This design was run with modified .lib files in place of the original ASAP7 PDK's. Gate delays, capacitances and power were changed (see the excerpt below), so these are not the results of the original ASAP7. The PDK's .lef, .gds and wire RC files are unchanged.

[config.mk]
export PLATFORM = asap7
export DESIGN_NAME = cla_seq_adder
export DESIGN_NICKNAME = d
export VERILOG_FILES = /design/src/rtl/cla_seq_adder.sv
export SDC_FILE = /design/constraint.sdc
export NUM_CORES = 1
export LEC_CHECK = 0
export BUFFER_PORTS_ARGS = -buffer_cell BUFx2_ASAP7_75t_R
export CAP_MARGIN = 20
export CELL_PAD_IN_SITES_DETAIL_PLACEMENT = 1
export CELL_PAD_IN_SITES_GLOBAL_PLACEMENT = 1
export CORE_UTILIZATION = 46
export CORNER = WC
export CTS_CLUSTER_SIZE = 40
export DETAILED_ROUTE_END_ITERATION = 16
export HOLD_SLACK_MARGIN = 10.0
export PLACE_DENSITY_LB_ADDON = 0.1
export SLEW_MARGIN = 20
export SYNTH_ARGS = -nofsm -noshare
export SYNTH_HDL_FRONTEND = slang
export SYNTH_SLANG_ARGS = --single-unit
export TNS_END_PERCENT = 20
export WC_NLDM_LIB_FILES = /design/modified/asap7sc7p5t_AO_RVT_SS_nldm_211120.lib /design/modified/asap7sc7p5t_INVBUF_RVT_SS_nldm_220122.lib /design/modified/asap7sc7p5t_OA_RVT_SS_nldm_211120.lib /design/modified/asap7sc7p5t_SIMPLE_RVT_SS_nldm_211120.lib /design/modified/asap7sc7p5t_SEQ_RVT_SS_nldm_220123.lib
[constraint.sdc]
# times in ps, capacitances in fF
create_clock -name clk -period 1110 [get_ports clk]
set_input_delay 0 -clock clk [delete_from_list [all_inputs] [get_ports clk]]
set_output_delay 0 -clock clk [all_outputs]
set_load 1 [all_outputs]
[src/rtl/cla_seq_adder.sv]
// ---------------------------------------------------------------------------
// cla_seq_adder
//
// Multi-cycle WIDTH-bit adder that reuses one 4-bit carry-lookahead slice
// (gp4) for every nibble of the operand pair. It works from the LSB nibble to
// the MSB nibble, one nibble per clock. The carry between nibbles is held in a
// register. Requests and responses use valid/ready handshakes.
//
// Optional feature macro: CLA_SEQ_SUB_EN
//   When defined, the `sub` port exists and the block computes a-b. When
//   undefined, the block only adds and has no `sub` port.
//
// Parameters
//   WIDTH      operand width in bits; must be a multiple of 4 and at least 4
//
// Ports
//   clk        clock; all state updates happen on the rising edge
//   rst_n      asynchronous active-low reset
//   req_valid  requester presents an operand pair
//   req_ready  block can accept a request (high only in IDLE)
//   a, b       operands, sampled on the request handshake
//   cin        carry-in, sampled on the request handshake
//   sub        subtract request (only with CLA_SEQ_SUB_EN)
//   resp_valid result is valid and held stable
//   resp_ready consumer accepts the result
//   sum        result
//   cout       carry out of bit WIDTH-1 (1 means "no borrow" when subtracting)
// ---------------------------------------------------------------------------

// ---------------------------------------------------------------------------
// gp4
//
// 4-bit carry-lookahead slice. It computes the internal carries c1..c3 and
// the group generate/propagate from the bit generates, the bit propagates and
// the slice carry-in.
//
// Ports
//   i_g  bit generates  (a & b)
//   i_p  bit propagates (a ^ b)
//   i_c  slice carry-in
//   o_c  {c3, c2, c1}
//   o_g  group generate
//   o_p  group propagate
// ---------------------------------------------------------------------------
module gp4 (
    input  logic [3:0] i_g,
    input  logic [3:0] i_p,
    input  logic       i_c,
    output logic [2:0] o_c,
    output logic       o_g,
    output logic       o_p
);

    // Carries are flattened sum-of-products, so none of them ripples.
    always_comb begin
        o_c[0] = i_g[0] | (i_p[0] & i_c);
        o_c[1] = i_g[1] | (i_p[1] & i_g[0]) | (i_p[1] & i_p[0] & i_c);
        o_c[2] = i_g[2] | (i_p[2] & i_g[1]) | (i_p[2] & i_p[1] & i_g[0])
               | (i_p[2] & i_p[1] & i_p[0] & i_c);
        o_g    = i_g[3] | (i_p[3] & i_g[2]) | (i_p[3] & i_p[2] & i_g[1])
               | (i_p[3] & i_p[2] & i_p[1] & i_g[0]);
        o_p    = &i_p;
    end

endmodule

module cla_seq_adder #(
    parameter int WIDTH = 32
) (
    input  logic             clk,
    input  logic             rst_n,
    input  logic             req_valid,
    output logic             req_ready,
    input  logic [WIDTH-1:0] a,
    input  logic [WIDTH-1:0] b,
    input  logic             cin,
`ifdef CLA_SEQ_SUB_EN
    input  logic             sub,
`endif
    output logic             resp_valid,
    input  logic             resp_ready,
    output logic [WIDTH-1:0] sum,
    output logic             cout
);

    localparam int NIB = WIDTH / 4;
    localparam int CW  = (NIB > 1) ? $clog2(NIB) : 1;

    typedef enum logic [1:0] {
        IDLE = 2'd0,
        RUN  = 2'd1,
        DONE = 2'd2
    } state_t;

    state_t            r_state;
    state_t            w_nextState;

    logic [WIDTH-1:0]  r_opA;
    logic [WIDTH-1:0]  r_opB;
    logic              r_carry;
    logic [CW-1:0]     r_cnt;
    logic [WIDTH-1:0]  r_sum;
    logic              r_cout;

    logic [WIDTH-1:0]  w_bIn;
    logic              w_cinIn;
    logic [3:0]        w_nibA;
    logic [3:0]        w_nibB;
    logic [3:0]        w_gin;
    logic [3:0]        w_pin;
    logic [2:0]        w_c;
    logic              w_gout;
    logic              w_pout;
    logic [3:0]        w_nibSum;
    logic              w_nextCarry;
    logic              w_lastNib;

    // Subtraction is a + ~b + 1, so it only changes what gets latched.
    // The nibble datapath is the same for add and subtract.
`ifdef CLA_SEQ_SUB_EN
    assign w_bIn   = sub ? ~b : b;
    assign w_cinIn = sub ? 1'b1 : cin;
`else
    assign w_bIn   = b;
    assign w_cinIn = cin;
`endif

    // State register.
    always_ff @(posedge clk or negedge rst_n) begin
        if (!rst_n) begin
            r_state <= IDLE;
        end else begin
            r_state <= w_nextState;
        end
    end

    // Next-state logic. RUN lasts exactly NIB cycles because the counter
    // stops at the last nibble instead of wrapping.
    always_comb begin
        w_nextState = r_state;
        case (r_state)
            IDLE:    if (req_valid)  w_nextState = RUN;
            RUN:     if (w_lastNib)  w_nextState = DONE;
            DONE:    if (resp_ready) w_nextState = IDLE;
            default: w_nextState = IDLE;
        endcase
    end

    // Handshake outputs are decoded only from the state register. This keeps
    // them glitch-free and independent of the inputs.
    always_comb begin
        req_ready  = (r_state == IDLE);
        resp_valid = (r_state == DONE);
    end

    // Select the operand nibbles that the counter points at.
    always_comb begin
        w_nibA = '0;
        w_nibB = '0;
        for (int i = 0; i < NIB; i++) begin
            if (r_cnt == CW'(i)) begin
                w_nibA = r_opA[4*i +: 4];
                w_nibB = r_opB[4*i +: 4];
            end
        end
    end

    assign w_gin       = w_nibA & w_nibB;
    assign w_pin       = w_nibA ^ w_nibB;
    assign w_nibSum    = w_pin ^ {w_c, r_carry};
    assign w_nextCarry = w_gout | (w_pout & r_carry);
    assign w_lastNib   = (r_cnt == CW'(NIB - 1));

    gp4 u_slice (
        .i_g (w_gin),
        .i_p (w_pin),
        .i_c (r_carry),
        .o_c (w_c),
        .o_g (w_gout),
        .o_p (w_pout)
    );

    // Datapath registers.
    // IDLE: the operands are captured on the handshake.
    // RUN:  one sum nibble is retired per cycle.
    // sum and cout are not touched outside RUN, so the last result stays
    //       visible in IDLE.
    always_ff @(posedge clk or negedge rst_n) begin
        if (!rst_n) begin
            r_opA   <= '0;
            r_opB   <= '0;
            r_carry <= 1'b0;
            r_cnt   <= '0;
            r_sum   <= '0;
            r_cout  <= 1'b0;
        end else begin
            case (r_state)
                IDLE: begin
                    if (req_valid) begin
                        r_opA   <= a;
                        r_opB   <= w_bIn;
                        r_carry <= w_cinIn;
                        r_cnt   <= '0;
                    end
                end
                RUN: begin
                    for (int i = 0; i < NIB; i++) begin
                        if (r_cnt == CW'(i)) begin
                            r_sum[4*i +: 4] <= w_nibSum;
                        end
                    end
                    r_carry <= w_nextCarry;
                    if (w_lastNib) begin
                        r_cout <= w_nextCarry;
                    end else begin
                        r_cnt <= r_cnt + 1'b1;
                    end
                end
                default: begin
                end
            endcase
        end
    end

    assign sum  = r_sum;
    assign cout = r_cout;

endmodule
[asap7_excerpts/config.mk]
# From asap7/config.mk (excerpt)
# A value set with ?= is a default, which the design's own settings replace.
export DONT_USE_CELLS          = *x1p*_ASAP7* *xp*_ASAP7*
export DONT_USE_CELLS          += SDF* ICG*
export IO_PLACER_H             ?= M4
export IO_PLACER_V             ?= M5
export MIN_ROUTING_LAYER       ?= M2
export MIN_CLK_ROUTING_LAYER   ?= M4
export MAX_ROUTING_LAYER       ?= M7
[asap7_excerpts/tech.lef]
# From asap7/lef/asap7_tech_1x_201209.lef (excerpt)
LAYER M1
  TYPE ROUTING ;
  DIRECTION VERTICAL ;
  PITCH 0.036 ;
  WIDTH 0.018 ;
END M1
LAYER M2
  TYPE ROUTING ;
  DIRECTION HORIZONTAL ;
  WIDTH 0.018 ;
  PITCH 0.045 0.036 ;
END M2
LAYER M3
  TYPE ROUTING ;
  DIRECTION VERTICAL ;
  PITCH 0.036 ;
  WIDTH 0.018 ;
END M3
LAYER M4
  TYPE ROUTING ;
  DIRECTION HORIZONTAL ;
  PITCH 0.048 ;
  WIDTH 0.024 ;
END M4
LAYER M5
  TYPE ROUTING ;
  DIRECTION VERTICAL ;
  PITCH 0.048 ;
  WIDTH 0.024 ;
END M5
LAYER M6
  TYPE ROUTING ;
  DIRECTION HORIZONTAL ;
  PITCH 0.064 ;
  WIDTH 0.032 ;
END M6
LAYER M7
  TYPE ROUTING ;
  DIRECTION VERTICAL ;
  PITCH 0.064 ;
  WIDTH 0.032 ;
  TYPE ROUTING ;
  DIRECTION VERTICAL ;
END M7
# From asap7/lef/asap7sc7p5t_28_R_1x_220121a.lef (excerpt)
SITE asap7sc7p5t
  CLASS CORE ;
  SIZE 0.054 BY 0.270 ;
END asap7sc7p5t
[asap7_excerpts/setRC.tcl]
# From asap7/setRC.tcl (excerpt)
# Resistance in kohm and capacitance in fF, per um of wire. Final timing uses extracted values instead.
set_layer_rc -layer M2 -resistance 4.62311E-02 -capacitance 1.84542E-01
set_layer_rc -layer M3 -resistance 3.63251E-02 -capacitance 1.53955E-01
set_layer_rc -layer M4 -resistance 2.03083E-02 -capacitance 1.89434E-01
set_layer_rc -layer M5 -resistance 1.93005E-02 -capacitance 1.71593E-01
set_layer_rc -layer M6 -resistance 1.18619E-02 -capacitance 1.76146E-01
set_layer_rc -layer M7 -resistance 1.25311E-02 -capacitance 1.47030E-01
set_wire_rc -signal -resistance 3.23151E-02 -capacitance 1.73323E-01
set_wire_rc -clock -resistance 5.13971E-02 -capacitance 1.44549E-01
[asap7_excerpts/modified/cells.lib]
/* Modified .lib (not the original ASAP7 values) */
/* An excerpt, not the whole library; the values are the modified ones that the flow read. Cells:
   for some kinds of gate, the type with the most total area after synthesis of the first run. Some
   cells of the worst setup path after synthesis of the first run are included. Delay tables are
   given for some arcs of that path, cut to the rows and columns near its slews and loads. Where
   several tables fit an arc's edges, the slowest sets its delay; tables that set no delay on this
   path are left out. Further tables are examples, with their first few index points only. All files
   have the units and conditions of the first. Everything else is left out. */
/* /design/modified/asap7sc7p5t_AO_RVT_SS_nldm_211120.lib (modified) */
library (asap7sc7p5t_AO_RVT_SS_nldm_211120) {
  delay_model : table_lookup;
  capacitive_load_unit (1,ff);
  leakage_power_unit : "1pW";
  time_unit : "1ps";
  voltage_unit : "1V";
  input_threshold_pct_fall : 50;
  input_threshold_pct_rise : 50;
  nom_voltage : 0.63;
  output_threshold_pct_fall : 50;
  output_threshold_pct_rise : 50;
  slew_lower_threshold_pct_fall : 10;
  slew_lower_threshold_pct_rise : 10;
  slew_upper_threshold_pct_fall : 90;
  slew_upper_threshold_pct_rise : 90;
  lu_table_template (delay_template_7x7_x1) {
    variable_1 : input_net_transition;
    variable_2 : total_output_net_capacitance;
  }
  power_lut_template (power_template_7x7_x1) {
    variable_1 : input_transition_time;
    variable_2 : total_output_net_capacitance;
  }
  cell (AO21x1_ASAP7_75t_R) {
    area : 0.08748;
    leakage_power () {
      value : 845.652;
    }
    pin (Y) {
      direction : output;
      function : "(A1 * A2) + (B)";
      max_capacitance : 46.08;
      timing () {
        related_pin : "B";
        timing_sense : positive_unate;
        timing_type : combinational;
        when : "(!A1 * A2)";
        cell_fall (delay_template_7x7_x1) {
          index_1 ("10, 20");
          index_2 ("0.72, 1.44, 2.88");
          values ( \
            "36.1377, 41.2677, 50.0741", \
            "38.7398, 43.8825, 52.689" \
          );
        }
      }
      internal_power () {
        related_pin : "B";
        when : "(!A1 * !A2)";
        rise_power (power_template_7x7_x1) {
          index_1 ("5, 10");
          index_2 ("0.72, 1.44, 2.88");
          values ( \
            "0.129631, 0.133883, 0.137133", \
            "0.125876, 0.130293, 0.13385" \
          );
        }
      }
    }
    pin (A1) {
      direction : input;
      capacitance : 0.41675;
      rise_capacitance : 0.41675;
      fall_capacitance : 0.410719;
    }
    pin (A2) {
      direction : input;
      capacitance : 0.427884;
      rise_capacitance : 0.427691;
      fall_capacitance : 0.427884;
    }
    pin (B) {
      direction : input;
      capacitance : 0.428604;
      rise_capacitance : 0.425526;
      fall_capacitance : 0.428604;
    }
  }
}
/* /design/modified/asap7sc7p5t_INVBUF_RVT_SS_nldm_220122.lib (modified) */
library (asap7sc7p5t_INVBUF_RVT_SS_nldm_211120) {
  lu_table_template (delay_template_7x7_x1) {
    variable_1 : input_net_transition;
    variable_2 : total_output_net_capacitance;
  }
  power_lut_template (power_template_7x7_x1) {
    variable_1 : input_transition_time;
    variable_2 : total_output_net_capacitance;
  }
  cell (BUFx2_ASAP7_75t_R) {
    area : 0.0729;
    leakage_power () {
      value : 1414.43;
    }
    pin (Y) {
      direction : output;
      function : "A";
      max_capacitance : 92.16;
      timing () {
        related_pin : "A";
        timing_sense : positive_unate;
        timing_type : combinational;
        cell_fall (delay_template_7x7_x1) {
          index_1 ("5, 10, 20, 40");
          index_2 ("1.44, 2.88, 5.76");
          values ( \
            "35.9973, 42.0385, 52.308", \
            "38.1449, 44.1667, 54.4508", \
            "42.8459, 48.8891, 59.1594", \
            "51.986, 58.0391, 68.2686" \
          );
        }
      }
      internal_power () {
        related_pin : "A";
        rise_power (power_template_7x7_x1) {
          index_1 ("5, 10");
          index_2 ("1.44, 2.88, 5.76");
          values ( \
            "0.193077, 0.201871, 0.208753", \
            "0.190408, 0.198907, 0.205863" \
          );
        }
      }
    }
    pin (A) {
      direction : input;
      capacitance : 0.390005;
      rise_capacitance : 0.390005;
      fall_capacitance : 0.389909;
    }
  }
  cell (INVx1_ASAP7_75t_R) {
    area : 0.04374;
    leakage_power () {
      value : 318.221;
    }
    pin (Y) {
      direction : output;
      function : "!A";
      max_capacitance : 46.08;
      timing () {
        related_pin : "A";
        timing_sense : negative_unate;
        timing_type : combinational;
        cell_rise (delay_template_7x7_x1) {
          index_1 ("10, 20, 40");
          index_2 ("0.72, 1.44");
          values ( \
            "18.1435, 25.4589", \
            "23.5755, 31.0446", \
            "31.2599, 41.5806" \
          );
        }
      }
    }
    pin (A) {
      direction : input;
      capacitance : 0.613492;
      rise_capacitance : 0.613492;
      fall_capacitance : 0.612799;
    }
  }
}
/* /design/modified/asap7sc7p5t_OA_RVT_SS_nldm_211120.lib (modified) */
library (asap7sc7p5t_OA_RVT_SS_nldm_211120) {
  lu_table_template (delay_template_7x7_x1) {
    variable_1 : input_net_transition;
    variable_2 : total_output_net_capacitance;
  }
  cell (OA211x2_ASAP7_75t_R) {
    area : 0.11664;
    pin (Y) {
      direction : output;
      function : "(A1 * B * C) + (A2 * B * C)";
      max_capacitance : 92.16;
      timing () {
        related_pin : "B";
        timing_sense : positive_unate;
        timing_type : combinational;
        when : "(A1 * A2 * C)";
        cell_fall (delay_template_7x7_x1) {
          index_1 ("20, 40, 80");
          index_2 ("1.44, 2.88");
          values ( \
            "70.8129, 78.4669", \
            "79.453, 87.1017", \
            "98.1506, 105.597" \
          );
        }
      }
    }
    pin (A1) {
      direction : input;
      capacitance : 0.343914;
      rise_capacitance : 0.342041;
      fall_capacitance : 0.343914;
    }
    pin (A2) {
      direction : input;
      capacitance : 0.365866;
      rise_capacitance : 0.365866;
      fall_capacitance : 0.365524;
    }
    pin (B) {
      direction : input;
      capacitance : 0.277356;
      rise_capacitance : 0.277356;
      fall_capacitance : 0.273551;
    }
    pin (C) {
      direction : input;
      capacitance : 0.285119;
      rise_capacitance : 0.285119;
      fall_capacitance : 0.279884;
    }
  }
  cell (OA21x2_ASAP7_75t_R) {
    area : 0.10206;
    leakage_power () {
      value : 948.358;
    }
    pin (Y) {
      direction : output;
      function : "(A1 * B) + (A2 * B)";
      max_capacitance : 92.16;
    }
    pin (A1) {
      direction : input;
      capacitance : 0.389884;
      rise_capacitance : 0.386332;
      fall_capacitance : 0.389884;
    }
    pin (A2) {
      direction : input;
      capacitance : 0.412622;
      rise_capacitance : 0.412622;
      fall_capacitance : 0.41203;
    }
    pin (B) {
      direction : input;
      capacitance : 0.404022;
      rise_capacitance : 0.404022;
      fall_capacitance : 0.399416;
    }
  }
}
/* /design/modified/asap7sc7p5t_SIMPLE_RVT_SS_nldm_211120.lib (modified) */
library (asap7sc7p5t_SIMPLE_RVT_SS_nldm_211120) {
  lu_table_template (delay_template_7x7_x1) {
    variable_1 : input_net_transition;
    variable_2 : total_output_net_capacitance;
  }
  cell (AND2x2_ASAP7_75t_R) {
    area : 0.08748;
    leakage_power () {
      value : 1558.34;
    }
    pin (Y) {
      direction : output;
      function : "(A * B)";
      max_capacitance : 92.16;
    }
    pin (A) {
      direction : input;
      capacitance : 0.393796;
      rise_capacitance : 0.393796;
      fall_capacitance : 0.384696;
    }
    pin (B) {
      direction : input;
      capacitance : 0.431541;
      rise_capacitance : 0.431101;
      fall_capacitance : 0.431541;
    }
  }
  cell (AND3x1_ASAP7_75t_R) {
    area : 0.08748;
    pin (Y) {
      direction : output;
      function : "(A * B * C)";
      max_capacitance : 46.08;
      timing () {
        related_pin : "A";
        timing_sense : positive_unate;
        timing_type : combinational;
        cell_rise (delay_template_7x7_x1) {
          index_1 ("160, 320");
          index_2 ("0.72, 1.44");
          values ( \
            "89.8891, 98.5233", \
            "116.491, 125.904" \
          );
        }
      }
    }
    pin (A) {
      direction : input;
      capacitance : 0.482828;
      rise_capacitance : 0.4814;
      fall_capacitance : 0.482828;
    }
    pin (B) {
      direction : input;
      capacitance : 0.449797;
      rise_capacitance : 0.449797;
      fall_capacitance : 0.441746;
    }
    pin (C) {
      direction : input;
      capacitance : 0.449102;
      rise_capacitance : 0.449102;
      fall_capacitance : 0.439495;
    }
  }
  cell (FAx1_ASAP7_75t_R) {
    area : 0.20412;
    pin (CON) {
      direction : output;
      function : "(!A * !B) + (!A * !CI) + (!B * !CI)";
      max_capacitance : 46.08;
      timing () {
        related_pin : "B";
        timing_sense : negative_unate;
        timing_type : combinational;
        when : "(A * !CI)";
        cell_fall (delay_template_7x7_x1) {
          index_1 ("40, 80");
          index_2 ("1.44, 2.88");
          values ( \
            "62.057, 81.8044", \
            "81.469, 103.161" \
          );
        }
      }
    }
    pin (SN) {
      direction : output;
      function : "(A * B * !CI) + (A * !B * CI) + (!A * B * CI) + (!A * !B * !CI)";
      max_capacitance : 46.08;
    }
    pin (A) {
      direction : input;
      capacitance : 1.29469;
      rise_capacitance : 1.29469;
      fall_capacitance : 1.29215;
    }
    pin (B) {
      direction : input;
      capacitance : 1.41662;
      rise_capacitance : 1.41584;
      fall_capacitance : 1.41662;
    }
    pin (CI) {
      direction : input;
      capacitance : 1.075;
      rise_capacitance : 1.07146;
      fall_capacitance : 1.075;
    }
  }
  cell (MAJx2_ASAP7_75t_R) {
    area : 0.13122;
    leakage_power () {
      value : 1829.64;
    }
    pin (Y) {
      direction : output;
      function : "(A * B) + (A * C) + (B * C)";
      max_capacitance : 92.16;
    }
    pin (A) {
      direction : input;
      capacitance : 0.428028;
      rise_capacitance : 0.427807;
      fall_capacitance : 0.428028;
    }
    pin (B) {
      direction : input;
      capacitance : 0.805597;
      rise_capacitance : 0.799129;
      fall_capacitance : 0.805597;
    }
    pin (C) {
      direction : input;
      capacitance : 0.679618;
      rise_capacitance : 0.679618;
      fall_capacitance : 0.678304;
    }
  }
  cell (NAND2x1_ASAP7_75t_R) {
    area : 0.08748;
    leakage_power () {
      value : 560.945;
    }
    pin (Y) {
      direction : output;
      function : "(!A) + (!B)";
      max_capacitance : 46.08;
      timing () {
        related_pin : "A";
        timing_sense : negative_unate;
        timing_type : combinational;
        cell_rise (delay_template_7x7_x1) {
          index_1 ("5, 10");
          index_2 ("0.72, 1.44, 2.88");
          values ( \
            "15.7, 20.6783, 30.4251", \
            "17.4246, 22.4456, 32.2328" \
          );
        }
      }
    }
    pin (A) {
      direction : input;
      capacitance : 0.850907;
      rise_capacitance : 0.850907;
      fall_capacitance : 0.821026;
    }
    pin (B) {
      direction : input;
      capacitance : 0.850488;
      rise_capacitance : 0.850404;
      fall_capacitance : 0.850488;
    }
  }
  cell (NOR2x1_ASAP7_75t_R) {
    area : 0.08748;
    leakage_power () {
      value : 933.246;
    }
    pin (Y) {
      direction : output;
      function : "(!A * !B)";
      max_capacitance : 46.08;
      timing () {
        related_pin : "A";
        timing_sense : negative_unate;
        timing_type : combinational;
        cell_rise (delay_template_7x7_x1) {
          index_1 ("5, 10");
          index_2 ("0.72, 1.44");
          values ( \
            "13.8053, 18.4089", \
            "15.421, 20.0588" \
          );
        }
      }
    }
    pin (A) {
      direction : input;
      capacitance : 0.836782;
      rise_capacitance : 0.812652;
      fall_capacitance : 0.836782;
    }
    pin (B) {
      direction : input;
      capacitance : 0.850532;
      rise_capacitance : 0.850532;
      fall_capacitance : 0.848999;
    }
  }
  cell (OR3x1_ASAP7_75t_R) {
    area : 0.08748;
    leakage_power () {
      value : 456.661;
    }
    pin (Y) {
      direction : output;
      function : "(A) + (B) + (C)";
      max_capacitance : 46.08;
      timing () {
        related_pin : "C";
        timing_sense : positive_unate;
        timing_type : combinational;
        cell_fall (delay_template_7x7_x1) {
          index_1 ("10, 20");
          index_2 ("0.72, 1.44, 2.88");
          values ( \
            "68.1961, 76.7116, 90.6462", \
            "71.2863, 79.7886, 93.6924" \
          );
        }
      }
    }
    pin (A) {
      direction : input;
      capacitance : 0.433851;
      rise_capacitance : 0.433851;
      fall_capacitance : 0.433267;
    }
    pin (B) {
      direction : input;
      capacitance : 0.403613;
      rise_capacitance : 0.398404;
      fall_capacitance : 0.403613;
    }
    pin (C) {
      direction : input;
      capacitance : 0.404025;
      rise_capacitance : 0.396967;
      fall_capacitance : 0.404025;
    }
  }
  cell (TIEHIx1_ASAP7_75t_R) {
    area : 0.04374;
    leakage_power () {
      value : 0.86896;
    }
    pin (H) {
      direction : output;
      function : "1";
    }
  }
  cell (XNOR2x2_ASAP7_75t_R) {
    area : 0.16038;
    leakage_power () {
      value : 1410.38;
    }
    pin (Y) {
      direction : output;
      function : "(A * B) + (!A * !B)";
      max_capacitance : 92.16;
      timing () {
        related_pin : "A";
        timing_sense : positive_unate;
        timing_type : combinational;
        when : "B";
        cell_rise (delay_template_7x7_x1) {
          index_1 ("5, 10");
          index_2 ("1.44, 2.88");
          values ( \
            "34.4817, 40.8453", \
            "35.9127, 42.2786" \
          );
        }
      }
    }
    pin (A) {
      direction : input;
      capacitance : 0.748819;
      rise_capacitance : 0.748143;
      fall_capacitance : 0.748819;
    }
    pin (B) {
      direction : input;
      capacitance : 0.712797;
      rise_capacitance : 0.712797;
      fall_capacitance : 0.642128;
    }
  }
}
/* /design/modified/asap7sc7p5t_SEQ_RVT_SS_nldm_220123.lib (modified) */
library (asap7sc7p5t_SEQ_RVT_SS_nldm_220123) {
  lu_table_template (delay_template_7x7) {
    variable_1 : input_net_transition;
    variable_2 : total_output_net_capacitance;
  }
  power_lut_template (passive_power_template_7x1) {
    variable_1 : input_transition_time;
  }
  cell (DFFASRHQNx1_ASAP7_75t_R) {
    area : 0.37908;
    leakage_power () {
      value : 1842.02;
    }
    pin (QN) {
      direction : output;
      function : "IQN";
      max_capacitance : 46.08;
      timing () {
        related_pin : "CLK";
        timing_sense : non_unate;
        timing_type : rising_edge;
        cell_fall (delay_template_7x7) {
          index_1 ("5, 10, 20");
          index_2 ("0.72, 1.44, 2.88");
          values ( \
            "76.328, 85.2135, 98.6993", \
            "78.0685, 86.974, 100.462", \
            "81.585, 90.4682, 103.961" \
          );
        }
      }
    }
    pin (CLK) {
      direction : input;
      capacitance : 0.403603;
      rise_capacitance : 0.403603;
      fall_capacitance : 0.403058;
      internal_power () {
        when : "(!D * !RESETN * !SETN * !QN)";
        rise_power (passive_power_template_7x1) {
          index_1 ("5, 10, 20");
          values ( \
            "0.407555, 0.404536, 0.399756" \
          );
        }
      }
    }
    pin (D) {
      direction : input;
      capacitance : 0.490864;
      rise_capacitance : 0.490864;
      fall_capacitance : 0.485174;
    }
    pin (RESETN) {
      direction : input;
      capacitance : 0.654743;
      rise_capacitance : 0.654743;
      fall_capacitance : 0.651991;
    }
    pin (SETN) {
      direction : input;
      capacitance : 0.954561;
      rise_capacitance : 0.954561;
      fall_capacitance : 0.954087;
    }
    ff (IQN,IQNN) {
      clear : "!SETN";
      clocked_on : "CLK";
      next_state : "!D";
      preset : "!RESETN";
    }
  }
}
(results with the modified .lib)
# Word level (Yosys, flattened, before mapping)
# Index checks and enable logic that the tools add are counted.
[op_classes] n_addsub=1 eq_ne=13 mux=25 bitwise_logic=28 n_reduce_logical=16
[ops] op="4-bit 2-to-1 mux" n=16
[ops] op="2-bit AND reduction" n=10
[ops] op="1-bit AND" n=15
[ops] op="3-bit equality test (second input constant)" n=4
[ops] op="1-bit OR" n=10
[ops] op="4-bit XOR" n=2
[ops] op="3-bit by 2-bit equality test with 1-bit output (second input constant)" n=2
[ops] op="2-bit 2-to-1 mux" n=3
[ops] op="3-bit 2-to-1 mux" n=2
[ops] op="2-bit != test (second input constant)" n=3
[ops] op="2-bit one-hot mux with 3 select lines" n=1
[ops] op="3-bit one-hot mux with 2 select lines" n=1
[ops] op="3-bit AND reduction" n=2
[ops] op="4-bit AND" n=1
[ops] op="4-bit AND reduction" n=1
[ops] op="3-bit by 1-bit adder with 3-bit output (second input constant)" n=1
[ops] op="3-bit by 1-bit equality test with 1-bit output (second input constant)" n=1
[ops] op="3-bit zero test" n=1
[ops] op="2-bit by 1-bit equality test with 1-bit output (second input constant)" n=1
[ops] op="2-bit equality test (second input constant)" n=1
[ops] op="2-bit zero test" n=1
[ops] op="2-bit by 1-bit != test with 1-bit output (second input constant)" n=1
[ops] op="1-bit one-hot mux with 2 select lines" n=1
[ops] op="2-bit nonzero test" n=1
[ops] op="1-bit 2-to-1 mux" n=1
[word_totals] reg_bits=103 inputBits=69 out_inout_bits=35 elab_cells=97

# Longest topological paths before layout
# Gate-level depths: netlist of the first run.
[depth] ltp_word=16 depth_mapped=14 depth_no_buf=11

# Modules after synthesis
# From an unflattened synthesis of the first run, not the netlist that was laid out.
[unflattened] hier_cells=622 hier_area_um2=84.025
[by_module_without_submodules] module="cla_seq_adder" instances=1 cells_per_inst=610 area_each_um2=82.771 seq_area_each_um2=39.045
[by_module_without_submodules] module="gp4" instances=1 cells_per_inst=12 area_each_um2=1.254 seq_area_each_um2=0.000

# Worst setup path after synthesis of the first run
# Ideal clock, no wire load.
[synth_timing] kind="reg-to-reg" start="register r_cnt[1]" end="register r_sum[13] (netlist: sum[13])" setup_time_ps=32.4 arrival_time_ps=975.9 required_ps=1077.6 slack_ps=101.7 path_stages_with_launch=14 path_buffers=4 synth_period_minus_slack_ps=1008.3 cell_sequence="DFFASRHQNx1 -> BUFx12f -> BUFx2 -> BUFx2 -> AND2x2 -> AO21x1 -> OR3x1 -> OA211x2 -> INVx1 -> FAx1 -> FAx1 -> AND3x1 -> AO21x1 -> BUFx2"
[synth_via] elab_chain_len=13
[synth_rtl] item="from (decl)" line="101" text="logic [CW-1:0] r_cnt;"
[synth_rtl] item="from (signal assigned)" line="216" text="r_cnt <= r_cnt + 1'b1;"
[synth_rtl] item="3-bit zero test" line="161" text="if (r_cnt == CW'(i)) begin"
[synth_rtl] item="4-bit 2-to-1 mux (8 in series)" line="161"
[synth_rtl] item="4-bit XOR" line="169" text="assign w_pin = w_nibA ^ w_nibB;"
[synth_rtl] item="1-bit AND" line="56" text="o_c[0] = i_g[0] | (i_p[0] & i_c);"
[synth_rtl] item="1-bit OR" line="56"
[synth_rtl] item="4-bit XOR (*)" line="170" text="assign w_nibSum = w_pin ^ {w_c, r_carry};"
[synth_rtl] item="via w_nibSum[1]" line="114" text="logic [3:0] w_nibSum;"
[synth_rtl] item="to (signal, indexed assignment)" line="209" text="r_sum[4*i +: 4] <= w_nibSum;"
[synth_rtl] item="to (decl)" line="102" text="logic [WIDTH-1:0] r_sum;"
# Mark *: on every way through the listed nets, which the timed path passes. The rest lies on a longest branch.
# A chain may end at the register's enable or synchronous reset.

# Worst setup path in the final report of the first run
[layout_timing] start="register r_cnt[1]" end="register r_sum[3] (netlist: sum[3])"
[layout_via] elab_chain_len=15
[layout_rtl] item="3-bit zero test" line="161, 208"
[layout_rtl] item="4-bit 2-to-1 mux (8 in series)" line="161"
[layout_rtl] item="4-bit XOR / 4-bit AND (equally long branches)" line="169, 168"
[layout_rtl] item="1-bit AND, on equally long branches" line="58, 59"
[layout_rtl] item="1-bit OR, or another cell as far along" line="58" text="o_c[2] = i_g[2] | (i_p[2] & i_g[1]) | (i_p[2] & i_p[1] & i_g[0])"
[layout_rtl] item="1-bit OR / 1-bit AND (equally long branches)" line="58, 59"
[layout_rtl] item="1-bit OR" line="59" text="| (i_p[2] & i_p[1] & i_p[0] & i_c);"
[layout_rtl] item="4-bit XOR" line="170"
# Parallel ways exist; a longest one is shown, timed or not.

# Cells and area after synthesis of the first run, for the excerpt's cell types
[synth_cell_usage] lib_cell="DFFASRHQNx1" n=103 area_um2=39.045
[synth_cell_usage] lib_cell="BUFx2" n=122 area_um2=8.894
[synth_cell_usage] lib_cell="AO21x1" n=96 area_um2=8.398
[synth_cell_usage] lib_cell="NOR2x1" n=67 area_um2=5.861
[synth_cell_usage] lib_cell="OA21x2" n=29 area_um2=2.960
[synth_cell_usage] lib_cell="NAND2x1" n=31 area_um2=2.712
[synth_cell_usage] lib_cell="OR3x1" n=26 area_um2=2.274
[synth_cell_usage] lib_cell="AND2x2" n=25 area_um2=2.187
[synth_cell_usage] lib_cell="INVx1" n=44 area_um2=1.925
[synth_cell_usage] lib_cell="OA211x2" n=10 area_um2=1.166
[synth_cell_usage] lib_cell="AND3x1" n=6 area_um2=0.525
[synth_cell_usage] lib_cell="MAJx2" n=4 area_um2=0.525
[synth_cell_usage] lib_cell="FAx1" n=2 area_um2=0.408
[synth_cell_usage] lib_cell="XNOR2x2" n=2 area_um2=0.321
[synth_cell_usage] lib_cell="TIEHIx1" n=1 area_um2=0.044
[synth_cell_usage] lib_cell="other types (20)" n=50 area_um2=6.153
[synth_cell_usage] lib_cell="total" n=618 area_um2=83.398

# Slew, load and delay along the worst setup path after synthesis of the first run
# Ideal clock, no wire load.
[synth_launch] kind="reg-to-reg" launch_clk_at_ps=0.0
[synth_arcs] lib_cell="DFFASRHQNx1" pins="CLK to QN" edge_in_out="rise to fall" in_slew_ps=0.0 fanout=2 output_load_fF=2.05 cell_delay_ps=89.1 t_out_ps=89.1
[synth_arcs] lib_cell="BUFx12f" pins="A to Y" edge_in_out="fall to fall" in_slew_ps=48.7 fanout=10 output_load_fF=7.17 cell_delay_ps=50.7 t_out_ps=139.8
[synth_arcs] lib_cell="BUFx2" pins="A to Y" edge_in_out="fall to fall" in_slew_ps=19.9 fanout=10 output_load_fF=4.05 cell_delay_ps=53.0 t_out_ps=192.8
[synth_arcs] lib_cell="BUFx2" pins="A to Y" edge_in_out="fall to fall" in_slew_ps=35.6 fanout=10 output_load_fF=4.93 cell_delay_ps=63.3 t_out_ps=256.1
[synth_arcs] lib_cell="AND2x2" pins="A to Y" edge_in_out="fall to fall" in_slew_ps=41.3 fanout=1 output_load_fF=0.43 cell_delay_ps=55.1 t_out_ps=311.2
[synth_arcs] lib_cell="AO21x1" pins="B to Y" edge_in_out="fall to fall" in_slew_ps=15.6 fanout=1 output_load_fF=0.40 cell_delay_ps=35.3 t_out_ps=346.6
[synth_arcs] lib_cell="OR3x1" pins="C to Y" edge_in_out="fall to fall" in_slew_ps=14.2 fanout=1 output_load_fF=0.27 cell_delay_ps=64.2 t_out_ps=410.8
[synth_arcs] lib_cell="OA211x2" pins="B to Y" edge_in_out="fall to fall" in_slew_ps=22.4 fanout=2 output_load_fF=1.42 cell_delay_ps=71.7 t_out_ps=482.5
[synth_arcs] lib_cell="INVx1" pins="A to Y" edge_in_out="fall to rise" in_slew_ps=30.0 fanout=1 output_load_fF=1.42 cell_delay_ps=36.0 t_out_ps=518.5
[synth_arcs] lib_cell="FAx1" pins="B to CON" edge_in_out="rise to fall" in_slew_ps=44.0 fanout=2 output_load_fF=1.50 cell_delay_ps=64.9 t_out_ps=583.4
[synth_arcs] lib_cell="FAx1" pins="CI to SN" edge_in_out="fall to rise" in_slew_ps=80.9 fanout=8 output_load_fF=3.41 cell_delay_ps=227.9 t_out_ps=811.4
[synth_arcs] lib_cell="AND3x1" pins="A to Y" edge_in_out="rise to rise" in_slew_ps=262.2 fanout=1 output_load_fF=0.43 cell_delay_ps=103.1 t_out_ps=914.5
[synth_arcs] lib_cell="AO21x1" pins="B to Y" edge_in_out="rise to rise" in_slew_ps=32.6 fanout=1 output_load_fF=0.39 cell_delay_ps=29.2 t_out_ps=943.7
[synth_arcs] lib_cell="BUFx2" pins="A to Y" edge_in_out="rise to rise" in_slew_ps=15.5 fanout=1 output_load_fF=0.49 cell_delay_ps=32.2 t_out_ps=975.9
[synth_path_end] arrival_time_ps=975.9 required_ps=1077.6 slack_ps=101.7

(results with the modified .lib)
==> impl_results.md, run 1 <==
- Status: finished clean
- Worst Setup SP: r_cnt[1]
- Grt total ovfl: 0
- Die area: 239 µm²
- CP most frequent cell: MAJx2
- CTS Sinks: 103
- Buffers plus inverters on the worst setup path: 2
- Skew final: 11.7 ps
- WL M2: 772 µm
- Post-synth top area share: 0.468
- CP Cell Sequence: BUFx6f -> AND2x2 -> AO21x1 -> OR3x1 -> OA211x2 -> INVx1 -> FAx1 -> MAJx2 -> MAJx2 -> XOR2x2 -> OA21x2
- Critical path destination: sum[3]
- Nets: 1042
- Critical path class: reg -> reg
- Worst Setup End Kind: register
- DRT iter0 DRCs: 193
- Worst skew pair latency: 127 ps
- Clock buffer depth: 2
- Hold Crit Class: in -> reg
- Drt drc: 0
- Yosys reg bits: 103
- Synth area leader: DFFASRHQNx1
- Net Switching: 0.204 mW
- Clock transition at the registers of the reported paths: 56 ps
- PortBufs: 103
- Crit path max-delay family: adder cells
- DR pass1 iterations: 3
- Routed vias: 6623
- Synth area leaders: DFFASRHQNx1, BUFx2, AO21x1
- Post-route cell area: 110 µm²
- Synth Area per Inst: 0.135 µm²
- Die W: 15.5 µm
- Layout fillers: 1424
- CTS tree: done
- Final min period: 902 ps
- WL M4: 156 µm
- Yosys Warn Count: 1
- GRT Util Overall: 0.0993
- Fmax: 1110 MHz
- Int Pwr: 0.589 mW
- Setup TNS: 0 ps
- Largest net degree at the start of global routing: 91
- Rel. slew slack: 0.320
- H-tree levels: 3
- Post-Syn Instances: 618
- Peak VDD IR: 2570 µV
- DR WL/cell: 2.04 µm
- GP Congestion: 0.553
- Post-DP Area: 88.7 µm²
- # hold bufs at CTS: 164
- Worst r2r src: r_cnt[1]
- Leak: 640 nW
- Multi-input gate area: 31.5 µm²
- Crit Path Max Fanout: 15
- Worst setup SP type: register
- Commonest cells post-synth: BUFx2, DFFASRHQNx1, AO21x1
- Max stage delay on crit path: 162 ps
- Switching share of power: 0.257
- Vias in the first global route: 6071
- Reg2reg path depth: 11
- Post-route ant nets: 0
- Post-DP HPWL: 1.23 mm
- Root buffer cell: BUFx4
- Most frequently used flop master after synthesis: DFFASRHQNx1
- Vias/cell: 6.17
- Number of placed I/O pins: 104
- Arrival @ worst endpoint: 999 ps
- CP required: 1207 ps
- Fraction of registers with async set/reset: 1.00
- Tcrit/Tclk final: 0.813
- DR WL M3: 1.18 mm
- Sequential area share after synthesis: 0.468
- Num rows: 49
- Slowest stage cell, crit path: DFFASRHQNx1
- Routed wire length: 2.19 mm
- RSZ-0062 raised after global routing: no
- Reg-to-reg endpoint: sum[3]
- Max_cap viols: 0
- Crit path depth: 11
- Die Height: 15.5 µm
- First-pass GRT wire length: 3.07 mm
- Final hold vios: 0
- CTS buffer count: 9
- Reg2reg setup slack: 208 ps
- Clock share of power: 0.070
- Sequential Power Share: 0.402
- Synth cell types: 35
- Initial Util: 0.471
- Cell Area, Synth: 83.4 µm²
- Layout area overhead: 32.2%
- Core area: 177 µm²
- Count leader, synth: BUFx2
- P per Cell Area: 7200 mW/mm²
- Sequential cell area: 39.0 µm²
- Postcts setup bufs: 0
- # setup viols final: 0
- Share of cells above drive strength 1: 0.491
- Comb power frac: 0.528
- Antenna Cells: 0
- Slew @ Worst Pin: 217 ps
- Max-slew violations: 0
## power groups by stage
stage	Clock [mW]	Sequential (mW)	Combinational (mW)
after floorplan	0	0.313	0.374
after global routing	0.0581	0.321	0.437
after CTS	0.0554	0.318	0.393
after global placement	0	0.323	0.350
final	0.0556	0.319	0.419
after detailed placement	0	0.323	0.354
## through the flow
step	instances	worst slack, ps	hold WS [ps]	power [mW]	utilization
2_1_floorplan	720	102	-26.8	0.687	-
3_3_place_gp	794	239	40.2	0.673	0.500
3_5_place_dp	794	223	41.3	0.677	0.500
4_1_cts	973	213	-93.6	0.767	0.578
5_1_grt	1073	180	8.95	0.816	0.622
6_report	1073	208	15.7	0.794	0.622
## cell usage in the layout (no fill, tap or decap), types with 3 or more instances in the layout
master,netlist,routed
BUFx2,122,361
DFFASRHQNx1,103,103
TIEHIx1,1,103
AO21x1,96,96
NOR2x1,67,67
INVx1,44,44
NAND2x1,31,31
OA21x2,29,29
OR3x1,26,26
AND2x2,25,25
BUFx6f,9,12
OR2x2,11,11
OA211x2,10,10
BUFx4,0,10
AND3x1,6,6
OAI21x1,4,4
MAJx2,4,4
OA22x2,3,3
OR4x1,3,3
## metal layers
layer / up-vias / global-route usage / share of wire
M2: 3645 / 0.221 / 0.35
M3: 413 / 0.209 / 0.54
M6: 0 / 0 / 0
M7: - / 0 / 0
M1: 2496 / - / -
M5: 0 / 0.0307 / 0.036
M4: 69 / 0.0236 / 0.071
## tightest hold or removal path, stage by stage
cell	delay [ps]
BUFx2	29
BUFx2	37
BUFx2	37
AO21x1	33
BUFx2	35
## layout make-up
type	count	area share
Tie cell	103	0.0409
Multi-Input combinational cell	333	0.285
Clock buffer	13	0.0143
Sequential cell	103	0.354
Clock inverter	2	0.00119
Inverter	46	0.0188
Tap cell	98	0.0259
Timing Repair Buffer	375	0.260
## worst min-delay path by stage
stage	start	endpoint	cells after the start	slack [ps]
after global routing	a[7]	r_opA[7]	5	9
after floorplan	rst_n	cout	0	-27
after global placement	rst_n	sum[28]	1	40
after detailed placement	rst_n	sum[22]	1	41
final	a[7]	r_opA[7]	5	16
after CTS	b[3]	r_opB[3]	2	-94
## cell families (layout without fill, tap and decap cells)
logic type,after synthesis,after routing,synth area share
buffers and inverters,181,436,0.154
and+or+nand+nor,171,171,0.180
AOI/OAI and AO/OA,152,152,0.178
DFF,103,103,0.468
adders and majority gates,6,6,0.0112
xor gates and xnor gates,4,4,0.00787
other,1,103,0.000524
## flip-flops by register name (all words and copies together) (netlist names)
register / count
r_opA: 32
r_opB: 32
sum: 32
r_cnt: 3
r_state: 2
cout: 1
r_carry: 1
Power figures use the tool's default switching activity.
==> inputs of run 2 (changes only) <==
--- a/config.mk
+++ b/config.mk
@@ -9,7 +9,7 @@
 export CAP_MARGIN = 20
 export CELL_PAD_IN_SITES_DETAIL_PLACEMENT = 1
 export CELL_PAD_IN_SITES_GLOBAL_PLACEMENT = 1
-export CORE_UTILIZATION = 46
+export CORE_UTILIZATION = 41
 export CORNER = WC
 export CTS_CLUSTER_SIZE = 40
 export DETAILED_ROUTE_END_ITERATION = 16
==> constraint.sdc (replaced) <==
# times in ps, capacitances in fF
create_clock -name clk -period 730 [get_ports clk]
set_input_delay 0 -clock clk [delete_from_list [all_inputs] [get_ports clk]]
set_output_delay 0 -clock clk [all_outputs]
set_load 1 [all_outputs]
(results with the modified .lib)
==> run 2 against run 1 <==
Effect of this change: the run now ends with negative setup slack unresolved; utilization down 4.8 points; clock power grew 48%; sequential power increased by 51%; register-to-register slack lost 300 ps; hold slack improved by 9.6 ps; clock skew rose by 0.092 ps; worst setup slack worse by 300 ps; sequential share of layout area is 1.3 points lower; power up 60%; critical path type unchanged.
==> impl_results.md, run 2 (same netlist as run 1, synthesis figures left out) <==
- Status: finished, violations left
- Failing checks: negative setup slack
- GRT Util Overall: 0.0929
- Final std cells w/o fill: 1115
- Buffers plus inverters on the worst setup path: 1
- Final Util: 0.575
- H-tree levels: 3
- Final min period: 819 ps
- CP required: 831 ps
- WL M2: 804 µm
- Num rows: 52
- Tcrit/Tclk final: 1.12
- Die W: 16.3 µm
- Die area: 264 µm²
- Nets: 1077
- Crit path depth: 10
- Slew @ Worst Pin: 243 ps
- Clock transition at the registers of the reported paths: 60 ps
- Largest net degree at the start of global routing: 68
- Routed vias: 6692
- Reg2reg setup slack: -89 ps
- Clock buffer depth: 2
- CP Cell Sequence: OR2x2 -> OA211x2 -> OR3x1 -> OA211x2 -> INVx2 -> FAx1 -> MAJx2 -> MAJx2 -> XOR2x2 -> OA21x2
- WL M4: 137 µm
- Fmax: 1220 MHz
- RSZ-0062 raised after global routing: yes
- Place WS: -96.9 ps
- Setup TNS: -1367 ps
- Final hold vios: 0
- Max stage delay on crit path: 132 ps
- DRT iter0 DRCs: 175
- Multi-input gate area: 31.6 µm²
- Setup WS post-layout: -89.2 ps
- Reg2reg path depth: 10
- Leading cell type in the layout, fill and taps excluded: BUFx2
- Die Height: 16.3 µm
- Hold Crit Class: in -> async
- GP Congestion: 0.571
- Post-route ant nets: 0
- Post-route cell area: 115 µm²
- Critical path class: reg -> reg
- Grt total ovfl: 0
- DR WL/cell: 1.97 µm
- First-pass GRT wire length: 3.12 mm
- Final hold slack: 25.3 ps
- Max_cap viols: 0
- Leak: 691 nW
- Peak VDD IR: 4830 µV
- Vias/cell: 6.00
- Skew final: 11.7 ps
- Number of placed I/O pins: 104
- Initial Util: 0.418
- Routed wire length: 2.20 mm
- Max-slew violations: 0
- Crit Path Max Fanout: 8
- CTS tree: done
- Share of cells above drive strength 1: 0.513
- CTS Sinks: 103
- Arrival @ worst endpoint: 920 ps
- Root buffer cell: BUFx4
- Layout area overhead: 37.4%
- Tot Pwr: 1.27 mW
- Post-DP HPWL: 1.32 mm
- P per Cell Area: 11100 mW/mm²
- Slowest stage cell, crit path: DFFASRHQNx1
- DR WL M3: 1.18 mm
- Vias in the first global route: 6251
- Core area: 199 µm²
- Worst setup SP type: register
- Post-DP Area: 92.4 µm²
- Sequential cell area: 39.0 µm²
- # setup viols final: 26
- PortBufs: 103
- DP Cell Count: 824
- Most frequent cells in the layout: BUFx2, DFFASRHQNx1, TIEHIx1, AO21x1, NOR2x1
- DR pass1 iterations: 3
- Drt drc: 0
- Antenna Cells: 0
- Layout fillers: 1558
- Worst skew pair latency: 130 ps
- Crit path max-delay family: adder cells
- Worst Setup End Kind: register
- CTS buffer count: 9
- Rel. slew slack: 0.239
[run 2: cell types whose count changed in the layout (fill, tap and decap cells not counted), sizes merged]
cell / delta
INV: +3
BUF: +33
[run 2: worst min-delay path, stage by stage]
cell,delay [ps]
BUFx2,24
BUFx2,30
BUFx2,31
BUFx5,38
BUFx6f,88
[run 2: area by class of cell]
| type | instances | area share |
|---|---|---|
| multi-input combinational | 333 | 0.276 |
| clock buffer | 11 | 0.0106 |
| tie | 103 | 0.0393 |
| inverter | 46 | 0.0186 |
| sequential | 103 | 0.341 |
| timing repair buffer | 410 | 0.285 |
| clock inverter | 5 | 0.00382 |
| tap | 104 | 0.0265 |
[run 2: timing repair]
item / in CTS / in global routing
hold buffers: 170 / 101
setup endpoints to repair: 29 / 34
pin swaps: 5 / 1
setup buffers: 0 / 4
endpoints found under the hold margin: 102 / 66
[run 2: report_power, final]
group | switching, mW | internal [mW]
sequential | 0.0468 | 0.436
combinational | 0.229 | 0.476
clock | 0.0438 | 0.0383
[run 2: worst paths after layout]
check | to | start
max in group asynchronous | r_cnt[0] | rst_n
setup / recovery | sum[7] | r_cnt[1]
min in group clk | r_opB[15] | b[15]
hold / removal | sum[28] | rst_n
setup reg to reg | sum[7] | r_cnt[1]
hold reg to reg | cout | cout
[run 2: layer usage]
metal / part of all wire / up-vias / global-route usage
M1: - / 2568 / -
M2: 0.37 / 3720 / 0.208
M3: 0.54 / 336 / 0.194
M4: 0.062 / 68 / 0.0204
M5: 0.033 / 0 / 0.0294
M6: 0 / 0 / 0
M7: 0 / - / 0
==> inputs of run 3 (changes only) <==
==> constraint.sdc (replaced) <==
# times in ps, capacitances in fF
create_clock -name clk -period 730 [get_ports clk]
set_input_delay 73 -clock clk [delete_from_list [all_inputs] [get_ports clk]]
set_output_delay 73 -clock clk [all_outputs]
set_load 1 [all_outputs]
(results with the modified .lib)
==> run 3 against run 2 <==
Effect of this change: the flow still finishes with violations (negative setup slack); hold slack lost 4.1 ps; flip-flop and latch count is the same; critical path type unchanged; critical path depth grew 1; die area is the same; first-iteration DRC count shrank 11%; sequential share of layout area grew 3.3 points; non-clock buffer count shrank 140; cell area shrank 8.8%; maximum frequency grew 1.4%; utilization shrank 5.1 points; power shrank 6.7%.
==> impl_results.md, run 3 (same netlist as run 1, synthesis figures left out) <==
- Status: finished, violations left
- Failing checks: negative setup slack
- Worst setup SP type: register
- Crit path max-delay family: adder cells
- Routed wire length: 1.92 mm
- Leak: 586 nW
- Place WS: -98.9 ps
- Hold Crit Class: in -> reg
- GP Congestion: 0.571
- Layout area overhead: 25.3%
- Reg-to-reg endpoint: sum[7]
- Slew @ Worst Pin: 216 ps
- DR pass1 iterations: 3
- Reg2reg path depth: 11
- Die Height: 16.3 µm
- RSZ-0062 raised after global routing: yes
- Number of placed I/O pins: 104
- Root buffer cell: BUFx4
- Post-DP HPWL: 1.32 mm
- CTS buffer count: 9
- Final min period: 808 ps
- Post-DP Area: 92.4 µm²
- Hold Path Depth: 3
- Worst Setup End Kind: register
- CTS tree: done
- Nets: 937
- Antenna Cells: 0
- Hold EP: r_opA[3]
- Final hold slack: 21.1 ps
- Slowest stage cell, crit path: DFFASRHQNx1
- GRT Util Overall: 0.0876
- Die W: 16.3 µm
- Rel. slew slack: 0.325
- Setup WS post-layout: -77.7 ps
- Die area: 264 µm²
- Routed vias: 5958
- Worst skew pair latency: 128 ps
- Final hold vios: 0
- Most frequent cells in the layout: BUFx2, DFFASRHQNx1, TIEHIx1, AO21x1, NOR2x1
- Worst r2r src: r_cnt[0]
- Tot Pwr: 1.18 mW
- Reg2reg setup slack: -78 ps
- Fmax: 1240 MHz
- # setup viols final: 20
- Buffers plus inverters on the worst setup path: 2
- Drt drc: 0
- Peak VDD IR: 4090 µV
- Leading cell type in the layout, fill and taps excluded: BUFx2
- Post-route cell area: 104 µm²
- Num rows: 52
- DP Cell Count: 824
- Largest net degree at the start of global routing: 61
- Core area: 199 µm²
- Setup TNS: -950 ps
- Final std cells w/o fill: 975
- First-pass GRT wire length: 2.95 mm
- PortBufs: 103
- Share of cells above drive strength 1: 0.435
- CP required: 832 ps
- Clock buffer depth: 2
- Grt total ovfl: 0
- CP Cell Sequence: BUFx6f -> OR3x1 -> OA21x2 -> OA21x2 -> OA211x2 -> INVx2 -> FAx1 -> MAJx2 -> MAJx2 -> XOR2x2 -> OA21x2
- Max stage delay on crit path: 130 ps
- Skew final: 9.87 ps
- CP most frequent cell: OA21x2
- Critical path class: reg -> reg
- CTS Sinks: 103
- Clock transition at the registers of the reported paths: 53 ps
- Vias in the first global route: 5797
- Initial Util: 0.418
- Vias/cell: 6.11
- P per Cell Area: 11300 mW/mm²
- DRT iter0 DRCs: 156
- DR WL/cell: 1.97 µm
- Max_cap viols: 0
- Arrival @ worst endpoint: 910 ps
- Final Util: 0.524
- Post-route ant nets: 0
- Tcrit/Tclk final: 1.11
- Max-slew violations: 0
- H-tree levels: 3
- Hold Crit Start: a[3]
- Crit Path Max Fanout: 8
[run 3: changes by cell type in the layout (fill, tap and decap cells not counted), sizes merged]
cell  previous run  this run
BUF            421       283
INV             51        49
[run 3: worst max-delay path by stage]
stage / start / endpoint / slack, ps / cells after the start
6_report: r_cnt[0] / sum[7] / -78 / 11
2_1_floorplan: r_cnt[1] / sum[1] / -204 / 12
4_1_cts: r_cnt[0] / sum[31] / -83 / 10
3_3_place_gp: r_cnt[1] / sum[3] / -82 / 10
5_1_grt: r_cnt[0] / sum[7] / -100 / 11
3_5_place_dp: r_cnt[1] / sum[31] / -99 / 10
[run 3: cell type report]
| type | count | area (µm²) |
|---|---|---|
| multi-input combinational | 333 | 31.5 |
| inverter | 46 | 2.16 |
| timing repair buffer | 270 | 22.5 |
| sequential | 103 | 39.0 |
| fill | 1446 | 94.9 |
| clock inverter | 3 | 0.262 |
| tap | 104 | 3.03 |
| tie | 103 | 4.51 |
| clock buffer | 13 | 1.49 |
[run 3: repair_timing]
| item | 4_1_cts | 5_1_grt |
|---|---|---|
| setup buffers | 4 | 0 |
| gates cloned | 0 | 0 |
| endpoints found under the setup margin | 29 | 32 |
| hold endpoints to repair | 109 | 24 |
| pin swaps | 7 | 4 |
| hold buffers | 105 | 24 |
[run 3: routing by layer]
layer / global-route usage / up-vias / routed length (µm)
M7: 0 / - / 0
M3: 0.179 / 253 / 972
M4: 0.0213 / 60 / 125
M5: 0.0267 / 0 / 64
M1: - / 2286 / -
M6: 0 / 0 / 0
M2: 0.201 / 3359 / 753
[run 3: worst register-to-register path, stage by stage (launching register included)]
cell and delay (ps):
DFFASRHQNx1 130, BUFx6f 60, OR3x1 64, OA21x2 36, OA21x2 44, OA211x2 73, INVx2 28, FAx1 65
MAJx2 93, MAJx2 69, XOR2x2 72, OA21x2 51
[run 3: power breakdown]
part           switching, mW  total (mW)  internal (mW)
clock network         0.0415      0.0852         0.0437
logic                  0.213       0.618          0.405
registers             0.0458       0.481          0.436
